`src/rtl/keypad_entry_if.sv`:
```
// ============================================================================
// Module      : keypad_entry_if
// Description : Signal bundle between the keypad input stage and its
//               environment (keypad matrix and the credential-check logic).
//               The slave modport is the keypad_entry side; the master
//               modport is the keypad/consumer side.
// Ports       : iRows        - keypad rows, active-low (into keypad_entry)
//               oCols        - column drive, one-hot-low
//               ubInputData  - last accepted key code (held)
//               vfnKeyStrobe - one-cycle pulse on key acceptance
//               vfnKeyHeld   - high from acceptance until release debounced
// Revision    : 1.0 - initial release
// ============================================================================
`default_nettype none

interface keypad_entry_if;
   logic [3:0] iRows;
   logic [3:0] oCols;
   logic [3:0] ubInputData;
   logic       vfnKeyStrobe;
   logic       vfnKeyHeld;

   modport master (
      output iRows,
      input  oCols,
      input  ubInputData,
      input  vfnKeyStrobe,
      input  vfnKeyHeld
   );

   modport slave (
      input  iRows,
      output oCols,
      output ubInputData,
      output vfnKeyStrobe,
      output vfnKeyHeld
   );
endinterface

`default_nettype wire

```
`src/rtl/keypad_entry.sv`:
```
// ============================================================================
// Module      : keypad_entry
// Description : 4x4 active-low matrix keypad scanner with press and release
//               debouncing. Presents the accepted key as a held 4-bit code
//               (4*row + column), plus a one-cycle strobe and a held level.
// Ports       : clk  - system clock, rising edge
//               rst  - asynchronous active-high reset
//               kp   - keypad_entry_if.slave (iRows in; oCols, ubInputData,
//                      vfnKeyStrobe, vfnKeyHeld out; all outputs registered)
// Parameters  : SCAN_DIV   - cycles each column is driven (>= 4)
//               DEB_CYCLES - stable cycles to accept a press / release (>= 1)
// Revision    : 1.0 - initial release
// ============================================================================
`default_nettype none

module keypad_entry #(
   parameter int SCAN_DIV   = 1000,
   parameter int DEB_CYCLES = 20000
) (
   input  logic         clk,
   input  logic         rst,
   keypad_entry_if.slave kp
);

   // One counter serves both the scan divider and the debounce timer.
   localparam int CNT_MAX = (SCAN_DIV > DEB_CYCLES) ? SCAN_DIV : DEB_CYCLES;
   localparam int CNT_W   = (CNT_MAX > 1) ? $clog2(CNT_MAX) : 1;
   localparam logic [CNT_W-1:0] SCAN_TC = CNT_W'(SCAN_DIV - 1);
   localparam logic [CNT_W-1:0] DEB_TC  = CNT_W'(DEB_CYCLES - 1);
   localparam logic [3:0]       ROWS_IDLE = 4'b1111;

   typedef enum logic [1:0] {
      ST_SCAN     = 2'd0,
      ST_DEBOUNCE = 2'd1,
      ST_HELD     = 2'd2,
      ST_RELEASE  = 2'd3
   } state_t;

   state_t           state_q, state_d;
   logic [CNT_W-1:0] cnt_q, cnt_d;
   logic [3:0]       sync1_q;
   logic [3:0]       rs_q;
   logic [3:0]       cols_q, cols_d;
   logic [3:0]       pat_q, pat_d;
   logic [3:0]       code_q, code_d;
   logic [3:0]       data_q, data_d;
   logic             strobe_q, strobe_d;
   logic             held_q, held_d;

   logic [2:0]       low_cnt;
   logic [1:0]       row_idx;
   logic [1:0]       col_idx;
   logic [3:0]       cols_rot;

   // ------------------------------------------------------------------
   // Row synchronizer: idle value (all high) so reset never looks like a key
   // ------------------------------------------------------------------
   always_ff @(posedge clk or posedge rst) begin
      if (rst) begin
         sync1_q <= ROWS_IDLE;
         rs_q    <= ROWS_IDLE;
      end else begin
         sync1_q <= kp.iRows;
         rs_q    <= sync1_q;
      end
   end

   // ------------------------------------------------------------------
   // Row/column decode. low_cnt lets the scanner reject multi-key chords.
   // ------------------------------------------------------------------
   always_comb begin
      low_cnt = 3'd0;
      row_idx = 2'd0;
      col_idx = 2'd0;
      for (int r = 0; r < 4; r++) begin
         if (!rs_q[r]) begin
            low_cnt = low_cnt + 3'd1;
            row_idx = 2'(r);
         end
      end
      for (int c = 0; c < 4; c++) begin
         if (!cols_q[c]) begin
            col_idx = 2'(c);
         end
      end
   end

   // Rotating the single low bit left walks col0 -> col1 -> col2 -> col3 -> col0.
   assign cols_rot = {cols_q[2:0], cols_q[3]};

   // ------------------------------------------------------------------
   // State register
   // ------------------------------------------------------------------
   always_ff @(posedge clk or posedge rst) begin
      if (rst) begin
         state_q  <= ST_SCAN;
         cnt_q    <= '0;
         cols_q   <= 4'b1110;
         pat_q    <= ROWS_IDLE;
         code_q   <= 4'd0;
         data_q   <= 4'd0;
         strobe_q <= 1'b0;
         held_q   <= 1'b0;
      end else begin
         state_q  <= state_d;
         cnt_q    <= cnt_d;
         cols_q   <= cols_d;
         pat_q    <= pat_d;
         code_q   <= code_d;
         data_q   <= data_d;
         strobe_q <= strobe_d;
         held_q   <= held_d;
      end
   end

   // ------------------------------------------------------------------
   // Next-state and output logic
   // ------------------------------------------------------------------
   always_comb begin
      state_d  = state_q;
      cnt_d    = cnt_q + CNT_W'(1);
      cols_d   = cols_q;
      pat_d    = pat_q;
      code_d   = code_q;
      data_d   = data_q;
      strobe_d = 1'b0;
      held_d   = held_q;

      case (state_q)
         ST_SCAN: begin
            if (cnt_q == SCAN_TC) begin
               cnt_d = '0;
               if (low_cnt == 3'd1) begin
                  // Keep the column driven so the debounce watches the same key.
                  pat_d   = rs_q;
                  code_d  = {row_idx, col_idx};
                  state_d = ST_DEBOUNCE;
               end else begin
                  cols_d = cols_rot;
               end
            end
         end

         ST_DEBOUNCE: begin
            // Mismatch is tested before the terminal count, so a row change
            // on the last cycle rejects the key.
            if (rs_q != pat_q) begin
               cnt_d   = '0;
               cols_d  = cols_rot;
               state_d = ST_SCAN;
            end else if (cnt_q == DEB_TC) begin
               cnt_d    = '0;
               data_d   = code_q;
               strobe_d = 1'b1;
               held_d   = 1'b1;
               state_d  = ST_HELD;
            end
         end

         ST_HELD: begin
            // Counter parked at zero; no auto-repeat from here.
            cnt_d = '0;
            if (rs_q == ROWS_IDLE) begin
               state_d = ST_RELEASE;
            end
         end

         ST_RELEASE: begin
            if (rs_q != ROWS_IDLE) begin
               cnt_d   = '0;
               state_d = ST_HELD;
            end else if (cnt_q == DEB_TC) begin
               cnt_d   = '0;
               held_d  = 1'b0;
               cols_d  = cols_rot;
               state_d = ST_SCAN;
            end
         end

         default: begin
            cnt_d   = '0;
            state_d = ST_SCAN;
         end
      endcase
   end

   assign kp.oCols        = cols_q;
   assign kp.ubInputData  = data_q;
   assign kp.vfnKeyStrobe = strobe_q;
   assign kp.vfnKeyHeld   = held_q;

endmodule

`default_nettype wire

```
`src/flat_wrapper.sv`:
```
// flat-port wrapper written by rule: the top's interface ports become plain ports
module keypad_entry_flat 
#(
   parameter int SCAN_DIV   = 1000,
   parameter int DEB_CYCLES = 20000
)
  (clk, rst, kp_iRows, kp_oCols, kp_ubInputData, kp_vfnKeyStrobe, kp_vfnKeyHeld);
  keypad_entry_if kp_i ();
  input  logic clk;
  input  logic rst;
  input wire logic [$bits(kp_i.iRows)-1:0] kp_iRows;
  output wire logic [$bits(kp_i.oCols)-1:0] kp_oCols;
  output wire logic [$bits(kp_i.ubInputData)-1:0] kp_ubInputData;
  output wire logic [$bits(kp_i.vfnKeyStrobe)-1:0] kp_vfnKeyStrobe;
  output wire logic [$bits(kp_i.vfnKeyHeld)-1:0] kp_vfnKeyHeld;
  assign kp_i.iRows = kp_iRows;
  assign kp_oCols = kp_i.oCols;
  assign kp_ubInputData = kp_i.ubInputData;
  assign kp_vfnKeyStrobe = kp_i.vfnKeyStrobe;
  assign kp_vfnKeyHeld = kp_i.vfnKeyHeld;
  keypad_entry #(.SCAN_DIV(SCAN_DIV), .DEB_CYCLES(DEB_CYCLES)) u_core (.clk(clk), .rst(rst), .kp(kp_i));
endmodule
```
`config.mk`:
```
export PLATFORM = asap7
export DESIGN_NAME = keypad_entry_flat
export DESIGN_NICKNAME = d
export VERILOG_FILES = /design/src/rtl/keypad_entry_if.sv /design/src/rtl/keypad_entry.sv /design/src/flat_wrapper.sv
export SDC_FILE = /design/constraint.sdc
export NUM_CORES = 1
export LEC_CHECK = 0
export BUFFER_PORTS_ARGS = -buffer_cell BUFx2_ASAP7_75t_R
export CAP_MARGIN = 0
export CELL_PAD_IN_SITES_DETAIL_PLACEMENT = 0
export CELL_PAD_IN_SITES_GLOBAL_PLACEMENT = 2
export CORE_MARGIN = 1.2
export CORE_UTILIZATION = 38
export CORNER = BC
export CTS_CLUSTER_DIAMETER = 50
export DETAILED_ROUTE_END_ITERATION = 10
export GPL_TIMING_DRIVEN = 1
export PLACE_DENSITY = 0.85
export SLEW_MARGIN = 40
export SYNTH_ARGS = -nofsm -noshare
export SYNTH_HDL_FRONTEND = slang
export SYNTH_SLANG_ARGS = --single-unit
```
`constraint.sdc`:
```
# times in ps, capacitances in fF
create_clock -name clk -period 220 [get_ports clk]
set_clock_uncertainty 20 [all_clocks]
set_input_delay 44 -clock clk [delete_from_list [all_inputs] [get_ports clk]]
set_output_delay 44 -clock clk [all_outputs]
set_load 1 [all_outputs]
```
==> impl_metrics.yaml, run 1 <==
critical_path:
  cp-start-kind: "flip-flop"
  path_cells: "BUFx3 -> OR4x1 -> AO31x2 -> OR4x1 -> BUFx6f -> NAND2x1 -> OA21x2"
  r2r_cells: 7
  cp.arrival_ps: 237
  crit_start: "u_core.rs_q[0]"
  reg2reg_from: "u_core.rs_q[0]"
  path_common_cell: "OR4x1"
  crit_required_ps: 228
  critPathSlowestCell: "DFFASRHQNx1"
  critical_path.endpoint: "u_core.code_q[0]"
  regToRegEndpoint: "u_core.code_q[0]"
  worstSetupPathType: "flip-flop to flip-flop"
  path_max_fanout: 8
  slowest_delay_ps: 55
  rrSetupSlack_ps: -9
  setup.worst_path.end_class: "flip-flop"
drt:
  dr_wl_m4_um: 34
  drtIter0Drc: 43
  highest_layer: "M5"
  drc_errors: 0
  via_per_inst: 5.62
  drt_wl_total_um: 562
  wl_m2_um: 232
  wl_per_cell_um: 1.40
  firstDrtPassIters: 3
  wl_m3_um: 284
  antenna_left: 0
  vias: 2259
cts:
  clock_path_buffers: 2
  cts_buffers: 5
  cts-root-buf: "BUFx2"
  cts.htree.levels: 2
  cts.sinks: 43
  tritoncts: "built"
  clk_pin_slew_worst_paths_ps: 29
  clk_latency_ps: 40
sta:
  final_max_slew_viol_count: 0
  relSlewSlack: 0.808
  final.setup.worst_slack_ps: -8.97
  setup_viol_count_final: 23
  period_minus_slack_ps: 229
  tightestPinTransition_ps: 61.4
  fin_crit_sh: 1.04
  final-hold-violation-count: 0
  rsz0062_at_grt: "true"
  fmax_mhz: 4370
synth:
  synth_commonest_cells: "DFFASRHQNx1, INVx1, NAND2x1, OA21x2"
  syn_avg_cell_area_sq_um: 0.151
  ys_ff_latch: 43
  async_reset_ff_frac: 1.00
  synthAdderAreaFrac: 0
  yosys.area.top_type: "DFFASRHQNx1"
  netlist_area_sq_um: 32.5
  synth_top_area_share: 0.501
  yosysUniqueCellTypes: 42
  synthSimpleGateAreaFrac: 0.251
  synth_comb_area_leader: "simple AND/OR/NAND/NOR gates"
  ys.flop_type: "DFFASRHQNx1"
  yosys_warnings: 1
  seq_area_frac_synth: 0.501
  synth_top_cells_by_area: "DFFASRHQNx1, NAND2x1, OA21x2"
  syn_inst: 215
  synth_xor_area_frac: 0.0300
  yosysMostFrequentCell: "DFFASRHQNx1"
  synth_compound_area_frac: 0.140
floorplan:
  die_h_um: 11.7
  floorplan.rows: 33
  dieArea_sq_um: 136
  core_sq_um: 81.8
  die_x_um: 11.7
  io_pins: 16
  start_util: 0.398
finish:
  area.sequential_sq_um: 16.3
  synthToLayoutAreaGrowth_pct: 35.1
  fillerInstances: 443
  multi_input_area_sq_um: 14.8
  nets: 341
  drive_gt1_frac: 0.432
  diodes: 0
  instances_no_fill: 402
placement:
  numPortBuffers: 15
  placedCellCount: 371
  routabilityCongestion: 0.535
  dp_hpwl_um: 405
  post-place-ws_ps: -5.59
status:
  outcome: "finished with violations"
  violations: "setup timing"
job:
  maxCapViolations: 0
min_path:
  hold_class: "primary input to flip-flop"
power_and_ir_drop:
  ir_drop_mv: 3.28
  power.density_nw_per_um2: 9300
  leakage_nw: 26.9
global_route:
  grt_pass1_wl_um: 966
  grt_start_max_net_pins: 44
  grt_overflow: 0
  first_global_vias: 2182
  grt_use_total: 0.0539
-- what timing repair did --
| action | CTS | global route |
|---|---|---|
| pin swaps | 14 | 7 |
| setup endpoints to repair | 30 | 27 |
| hold endpoints to repair | 4 | 1 |
| cloned | 1 | 0 |
| setup buffers | 10 | 3 |
| hold buffers | 8 | 1 |
| gates resized for setup | 4 | 2 |
-- final cells by class --
type | count | area share
well taps | 66 | 0.0438
repair buffers | 80 | 0.157
multi-input cells | 132 | 0.336
clock buffers | 7 | 0.0176
inverters | 30 | 0.0305
clock inverters | 1 | 0.00166
flip-flops and latches | 43 | 0.371
tie cells | 43 | 0.0428
-- report_power, final --
group          switching (mW)  internal, mW
sequential            0.00237         0.181
clock                  0.0967        0.0848
combinational          0.0247        0.0198
total                   0.124         0.285
-- sequential cells by signal, summed over array words and instances, names as in the netlist --
| register | count |
|---|---|
| u_core.kp.vfnKeyStrobe | 1 |
| u_core.kp.oCols | 4 |
| u_core.rs_q | 4 |
| u_core.kp.vfnKeyHeld | 1 |
| u_core.sync1_q | 4 |
| u_core.code_q | 4 |
| u_core.kp.ubInputData | 4 |
| u_core.pat_q | 4 |
| u_core.cnt_q | 15 |
| u_core.state_q | 2 |
-- cell usage in the layout, fill, tap and decap left out, types with 6 or more instances in the layout --
cell,instances
BUFx3,52
DFFASRHQNx1,43
TIEHIx1,43
BUFx2,29
INVx1,28
NAND2x1,22
OA21x2,14
AO21x1,11
AND3x1,11
OR4x1,6
OR3x1,6
-- worst max-delay path: cells and delay by family (launching register included) --
kind | cells | cell delay, ps
compound gates | 2 | 32
buf+inv | 2 | 39
flops | 1 | 55
simple gates | 3 | 68
-- through the flow --
stage / hold slack, ps / total power [mW] / TNS, ps / area [sq um] / utilization
CTS: 1.93 / 0.410 / -107 / 43.5 / 0.532
floorplan: 10.8 / 0.215 / -249 / 35.2 / -
global placement: 11.2 / 0.225 / -28.3 / 40.8 / 0.499
detailed placement: 11.6 / 0.226 / -67.5 / 40.8 / 0.499
finish: 2.82 / 0.409 / -104 / 44.0 / 0.537
global route: 0.308 / 0.422 / -219 / 44.0 / 0.537
-- layer usage --
layer  vias up  GRT usage
M1         912          -
M7           -          0
M3          87      0.112
M5           0     0.0134
M6           0          0
M2        1251      0.120
M4           9     0.0165
-- worst min path at each step --
stage / from / endpoint / slack [ps] / depth (start not counted)
floorplan: u_core.sync1_q[0] / u_core.rs_q[0] / 11 / 1
global placement: u_core.sync1_q[1] / u_core.rs_q[1] / 11 / 1
detailed placement: u_core.sync1_q[1] / u_core.rs_q[1] / 12 / 1
CTS: kp_iRows[1] / u_core.sync1_q[1] / 2 / 3
global route: kp_iRows[3] / u_core.sync1_q[3] / 0.3 / 3
finish: kp_iRows[3] / u_core.sync1_q[3] / 3 / 3
-- cell families after synthesis --
kind of cell / after synthesis
AO/OA/AOI/OAI: 40
XOR/XNOR: 6
buffers and inverters: 40
flip-flops: 43
other: 1
AND/OR/NAND/NOR: 85
(Power assumes the default switching activity.)
==> inputs of run 2 (changes only) <==
--- a/config.mk
+++ b/config.mk
@@ -14,2 +14,3 @@
 export CORNER = BC
+export CTS_BUF_LIST = BUFx16f_ASAP7_75t_R
 export CTS_CLUSTER_DIAMETER = 50
--- a/constraint.sdc
+++ b/constraint.sdc
@@ -5,2 +5,2 @@
 set_output_delay 44 -clock clk [all_outputs]
-set_load 1 [all_outputs]
+set_load 2 [all_outputs]
==> run 2 against run 1 <==
The flow still finishes with violations (setup timing). Clock power grew 81%. Flip-flop and latch count stayed put. Via count down 3.2%. Critical endpoint is now u_core.code_q[2].
==> impl_metrics.yaml, run 2 (synthesized netlist as in run 1, its figures left out) <==
finish:
  area.sequential_sq_um: 16.3
  final_common_cell: "BUFx3"
  largest-register: "u_core.cnt_q"
  synthToLayoutAreaGrowth_pct: 35.9
  fillerInstances: 400
  largest_reg_flops: 15
  postLayoutCoreUtil: 0.541
  drive_gt1_frac: 0.415
  mostFrequentLayoutCells: "BUFx3, DFFASRHQNx1, TIEHIx1"
  multi_input_area_sq_um: 14.8
  diodes: 0
  finalInstanceArea_sq_um: 44.2
  nets: 333
sta:
  setup_viol_count_final: 19
  relSlewSlack: 0.798
  final-hold-violation-count: 0
  final_max_slew_viol_count: 0
  period_minus_slack_ps: 229
  tightestPinTransition_ps: 64.6
  rsz0062_at_grt: "true"
  whs_ps: 1.25
  final.setup.worst_slack_ps: -9.46
  fmax_mhz: 4360
  fin_crit_sh: 1.04
drt:
  wl_per_cell_um: 1.36
  drc_errors: 0
  vias: 2186
  drt_wl_total_um: 536
  antenna_left: 0
  via_per_inst: 5.55
  wl_m2_um: 218
  dr_wl_m4_um: 37
  wl_m3_um: 271
  drtIter0Drc: 40
  firstDrtPassIters: 3
floorplan:
  dieArea_sq_um: 136
  core_sq_um: 81.8
  die_x_um: 11.7
  start_util: 0.398
  die_h_um: 11.7
  floorplan.rows: 33
  io_pins: 16
placement:
  numPortBuffers: 15
  dp_hpwl_um: 396
  post-place-ws_ps: -5.45
  placed_cell_area_sq_um: 40.8
  routabilityCongestion: 0.533
power_and_ir_drop:
  total_power_uw: 556
  power.density_nw_per_um2: 12600
  leakage_nw: 27.4
  ir_drop_mv: 6.73
global_route:
  grt_pass1_wl_um: 927
  grt_start_max_net_pins: 44
  first_global_vias: 2094
  grt_overflow: 0
  grt_use_total: 0.0519
min_path:
  hold_class: "primary input to flip-flop"
critical_path:
  critPathSlowestCell: "DFFASRHQNx1"
  path_max_fanout: 8
  worstSetupPathType: "flip-flop to flip-flop"
  path_cells: "BUFx3 -> OR4x1 -> AO31x2 -> OR4x1 -> BUFx6f -> NAND2x1 -> OA21x2"
  slowest_delay_ps: 48
  cp-start-kind: "flip-flop"
  setup.worst_path.end_class: "flip-flop"
  path_common_cell: "OR4x1"
  crit_required_ps: 217
  cp.arrival_ps: 227
cts:
  tritoncts: "built"
  clk_pin_slew_worst_paths_ps: 11
  cts.htree.levels: 2
  cts_buffers: 5
  cts.sinks: 43
  clk_latency_ps: 33
  cts-root-buf: "BUFx16f"
  clock_path_buffers: 2
status:
  violations: "setup timing"
  outcome: "finished with violations"
job:
  maxCapViolations: 0
[run 2: layer usage]
layer / track usage / part of all wire / up-vias
M1: - / - / 896
M2: 0.119 / 0.41 / 1199
M3: 0.105 / 0.51 / 83
M4: 0.0150 / 0.069 / 8
M5: 0.0131 / 0.015 / 0
M6: 0 / 0 / 0
M7: 0 / 0 / -
[run 2: timing repair]
action                     in CTS  in global routing
hold endpoints to repair        4                  0
setup endpoints to repair      27                 27
setup buffers                   8                  2
gates cloned                    1                  0
gates resized for setup         3                  3
pin swaps                       9                 12
hold buffers                    4                  0
[run 2: through the flow]
step / setup TNS [ps] / instances
2_1_floorplan: -249 / 257
3_3_place_gp: -29.9 / 371
3_5_place_dp: -57.9 / 371
4_1_cts: -49.2 / 392
5_1_grt: -147 / 394
6_report: -73.2 / 394
[run 2: layout make-up]
cell class,instances,share of cell area
clock buffers,5,0.0363
clock inverters,3,0.00429
inverters,30,0.0303
multi-input cells,132,0.334
flip-flops and latches,43,0.369
well taps,66,0.0435
tie cells,43,0.0425
repair buffers,72,0.140
[run 2: power breakdown]
| group | switching, mW | total (mW) | internal (mW) |
|---|---|---|---|
| combinational | 0.0237 | 0.0408 | 0.0170 |
| clock | 0.118 | 0.330 | 0.212 |
| sequential | 0.00224 | 0.185 | 0.183 |
| total | 0.144 | 0.556 | 0.412 |
[run 2: critical path, delay by kind of cell (launching register included)]
kind,cells,cell delay [ps]
simple gates,3,71
compound gates,2,32
buf+inv,2,39
flops,1,48
[run 2: path summary, 6_finish.rpt]
check / from / endpoint / slack (ps) / cells past startpoint
worst max-delay path: u_core.rs_q[0] / u_core.code_q[2] / -9 / 7
min in group asynchronous: rst / u_core.cnt_q[0] / 14 / 3
worst max register to register: u_core.rs_q[0] / u_core.code_q[2] / -9 / 7
worst min register to register: u_core.sync1_q[0] / u_core.rs_q[0] / 9 / 1
worst min-delay path: kp_iRows[2] / u_core.sync1_q[2] / 1 / 2
max in group asynchronous: rst / u_core.kp.oCols[1] / 125 / 3
==> inputs of run 3 (changes only) <==
CORE_UTILIZATION = 42   (was 38)
PLACE_DENSITY = 0.89   (was 0.85)
clock period = 250 ps   (was 220 ps; I/O delays follow)
==> run 3 against run 2 <==
The flow now finishes without violations. Combinational power decreased by 27%. Final area decreased by 10%. Flip-flop and latch count unchanged. Worst hold slack improved by 7.2 ps. Setup slack improved by 22 ps. Clock-buffer cell count unchanged. Die area decreased by 7.6%. Sequential share of layout area increased by 4.2 points. Non-clock buffer count decreased by 38. Global-route usage increased by 0.21 points. Power decreased by 13%. Largest cell class unchanged.
==> impl_metrics.yaml, run 3 (synthesized netlist as in run 1, its figures left out) <==
status:
  outcome: "finished clean"
power_and_ir_drop:
  leakage_nw: 21.3
  ir_drop_mv: 5.36
  power.density_nw_per_um2: 12100
min_path:
  min-delay-start: "kp_iRows[1]"
  hold_class: "primary input to flip-flop"
  whs_path_depth: 2
  holdPathEnd: "u_core.sync1_q[1]"
finish:
  mostFrequentLayoutCells: "DFFASRHQNx1, TIEHIx1, INVx1"
  multi_input_area_sq_um: 13.7
  diodes: 0
  largest-register: "u_core.cnt_q"
  instances_no_fill: 353
  area.sequential_sq_um: 16.3
  synthToLayoutAreaGrowth_pct: 22.1
  fillerInstances: 409
  drive_gt1_frac: 0.308
  nets: 294
  largest_reg_flops: 15
sta:
  setup_viol_count_final: 0
  period_minus_slack_ps: 238
  relSlewSlack: 0.819
  tightestPinTransition_ps: 57.8
  fin_crit_sh: 0.951
  fin_tns_setup_ps: 0
  final-hold-violation-count: 0
  fmax_mhz: 4210
  rsz0062_at_grt: "false"
  final_max_slew_viol_count: 0
global_route:
  grt_use_total: 0.0539
  grt_start_max_net_pins: 44
  grt_pass1_wl_um: 870
  grt_overflow: 0
  first_global_vias: 1953
drt:
  antenna_left: 0
  via_per_inst: 5.85
  firstDrtPassIters: 2
  drtIter0Drc: 29
  wl_per_cell_um: 1.44
  vias: 2065
  drc_errors: 0
  drt_wl_total_um: 510
critical_path:
  cp-start-kind: "flip-flop"
  path_buf_inv: 2
  cp.arrival_ps: 236
  rrSetupSlack_ps: 12
  critPathSlowestCell: "DFFASRHQNx1"
  path_cells: "INVx2 -> OR4x1 -> AO31x2 -> OR4x1 -> BUFx6f -> NAND2x1 -> OA21x2"
  r2r_cells: 7
  worstSetupPathType: "flip-flop to flip-flop"
  cpLargestDelayFamily: "simple AND/OR/NAND/NOR gates"
  reg2reg_from: "u_core.rs_q[3]"
  setup.worst_path.end_class: "flip-flop"
  slowest_delay_ps: 56
  crit_required_ps: 248
  regToRegEndpoint: "u_core.pat_q[3]"
  path_max_fanout: 16
  path_common_cell: "OR4x1"
cts:
  cts_buffers: 5
  clk_latency_ps: 32
  cts.htree.levels: 2
  cts.sinks: 43
  tritoncts: "built"
  clk_pin_slew_worst_paths_ps: 9
  cts_resized: 0
  clock_path_buffers: 2
  cts-root-buf: "BUFx16f"
floorplan:
  start_util: 0.430
  floorplan.rows: 32
  core_sq_um: 75.6
  die_x_um: 11.2
  dieArea_sq_um: 125
  die_h_um: 11.2
  io_pins: 16
placement:
  numPortBuffers: 15
  dp_hpwl_um: 382
  routabilityCongestion: 0.514
  placedCellCount: 340
job:
  maxCapViolations: 0
[run 3: how the worst max path moves through the flow]
stage	slack, ps	cells after the start	end	from
after floorplan	5	7	u_core.cnt_q[12]	u_core.rs_q[2]
after global placement	10	6	u_core.cnt_q[12]	u_core.rs_q[0]
after detailed placement	10	6	u_core.cnt_q[12]	u_core.rs_q[0]
after CTS	7	6	u_core.cnt_q[12]	u_core.rs_q[0]
after global routing	5	7	u_core.pat_q[1]	u_core.rs_q[3]
final	12	7	u_core.pat_q[3]	u_core.rs_q[3]
[run 3: metrics by stage]
step	hold slack, ps	setup slack, ps	util	cell area, sq um	power (mW)
after floorplan	10.8	5.08	-	34.4	0.189
after global placement	10.9	10.2	0.496	37.5	0.194
after detailed placement	11.4	9.68	0.496	37.5	0.194
after CTS	7.84	6.62	0.524	39.6	0.483
after global routing	6.89	5.00	0.525	39.7	0.494
final	8.49	12.2	0.525	39.7	0.481
[run 3: power by group]
part | total (mW) | switching, mW | internal [mW] | leakage [nW]
Combinational | 0.0299 | 0.0193 | 0.0105 | 15.0
Clock | 0.288 | 0.103 | 0.185 | 1.71
Sequential | 0.163 | 0.00198 | 0.161 | 4.53
[run 3: layout make-up]
class | instances | area share
Multi-Input combinational cell | 131 | 0.345
Tap cell | 64 | 0.0470
Sequential cell | 43 | 0.410
Tie cell | 43 | 0.0474
Clock buffer | 5 | 0.0404
Timing Repair Buffer | 34 | 0.0723
Clock inverter | 3 | 0.00404
Inverter | 30 | 0.0338
[run 3: per-layer routing]
metal / global-route usage / wire length, um / part of all wire
M7: 0 / 0 / 0
M4: 0.0171 / 28 / 0.055
M2: 0.119 / 209 / 0.41
M6: 0 / 0 / 0
M3: 0.112 / 262 / 0.51
M5: 0.0137 / 9 / 0.018
[run 3: repair_timing]
action                     CTS  global route
setup buffers                0             1
setup endpoints to repair    0             1
hold endpoints to repair     4             0
hold buffers                 4             0
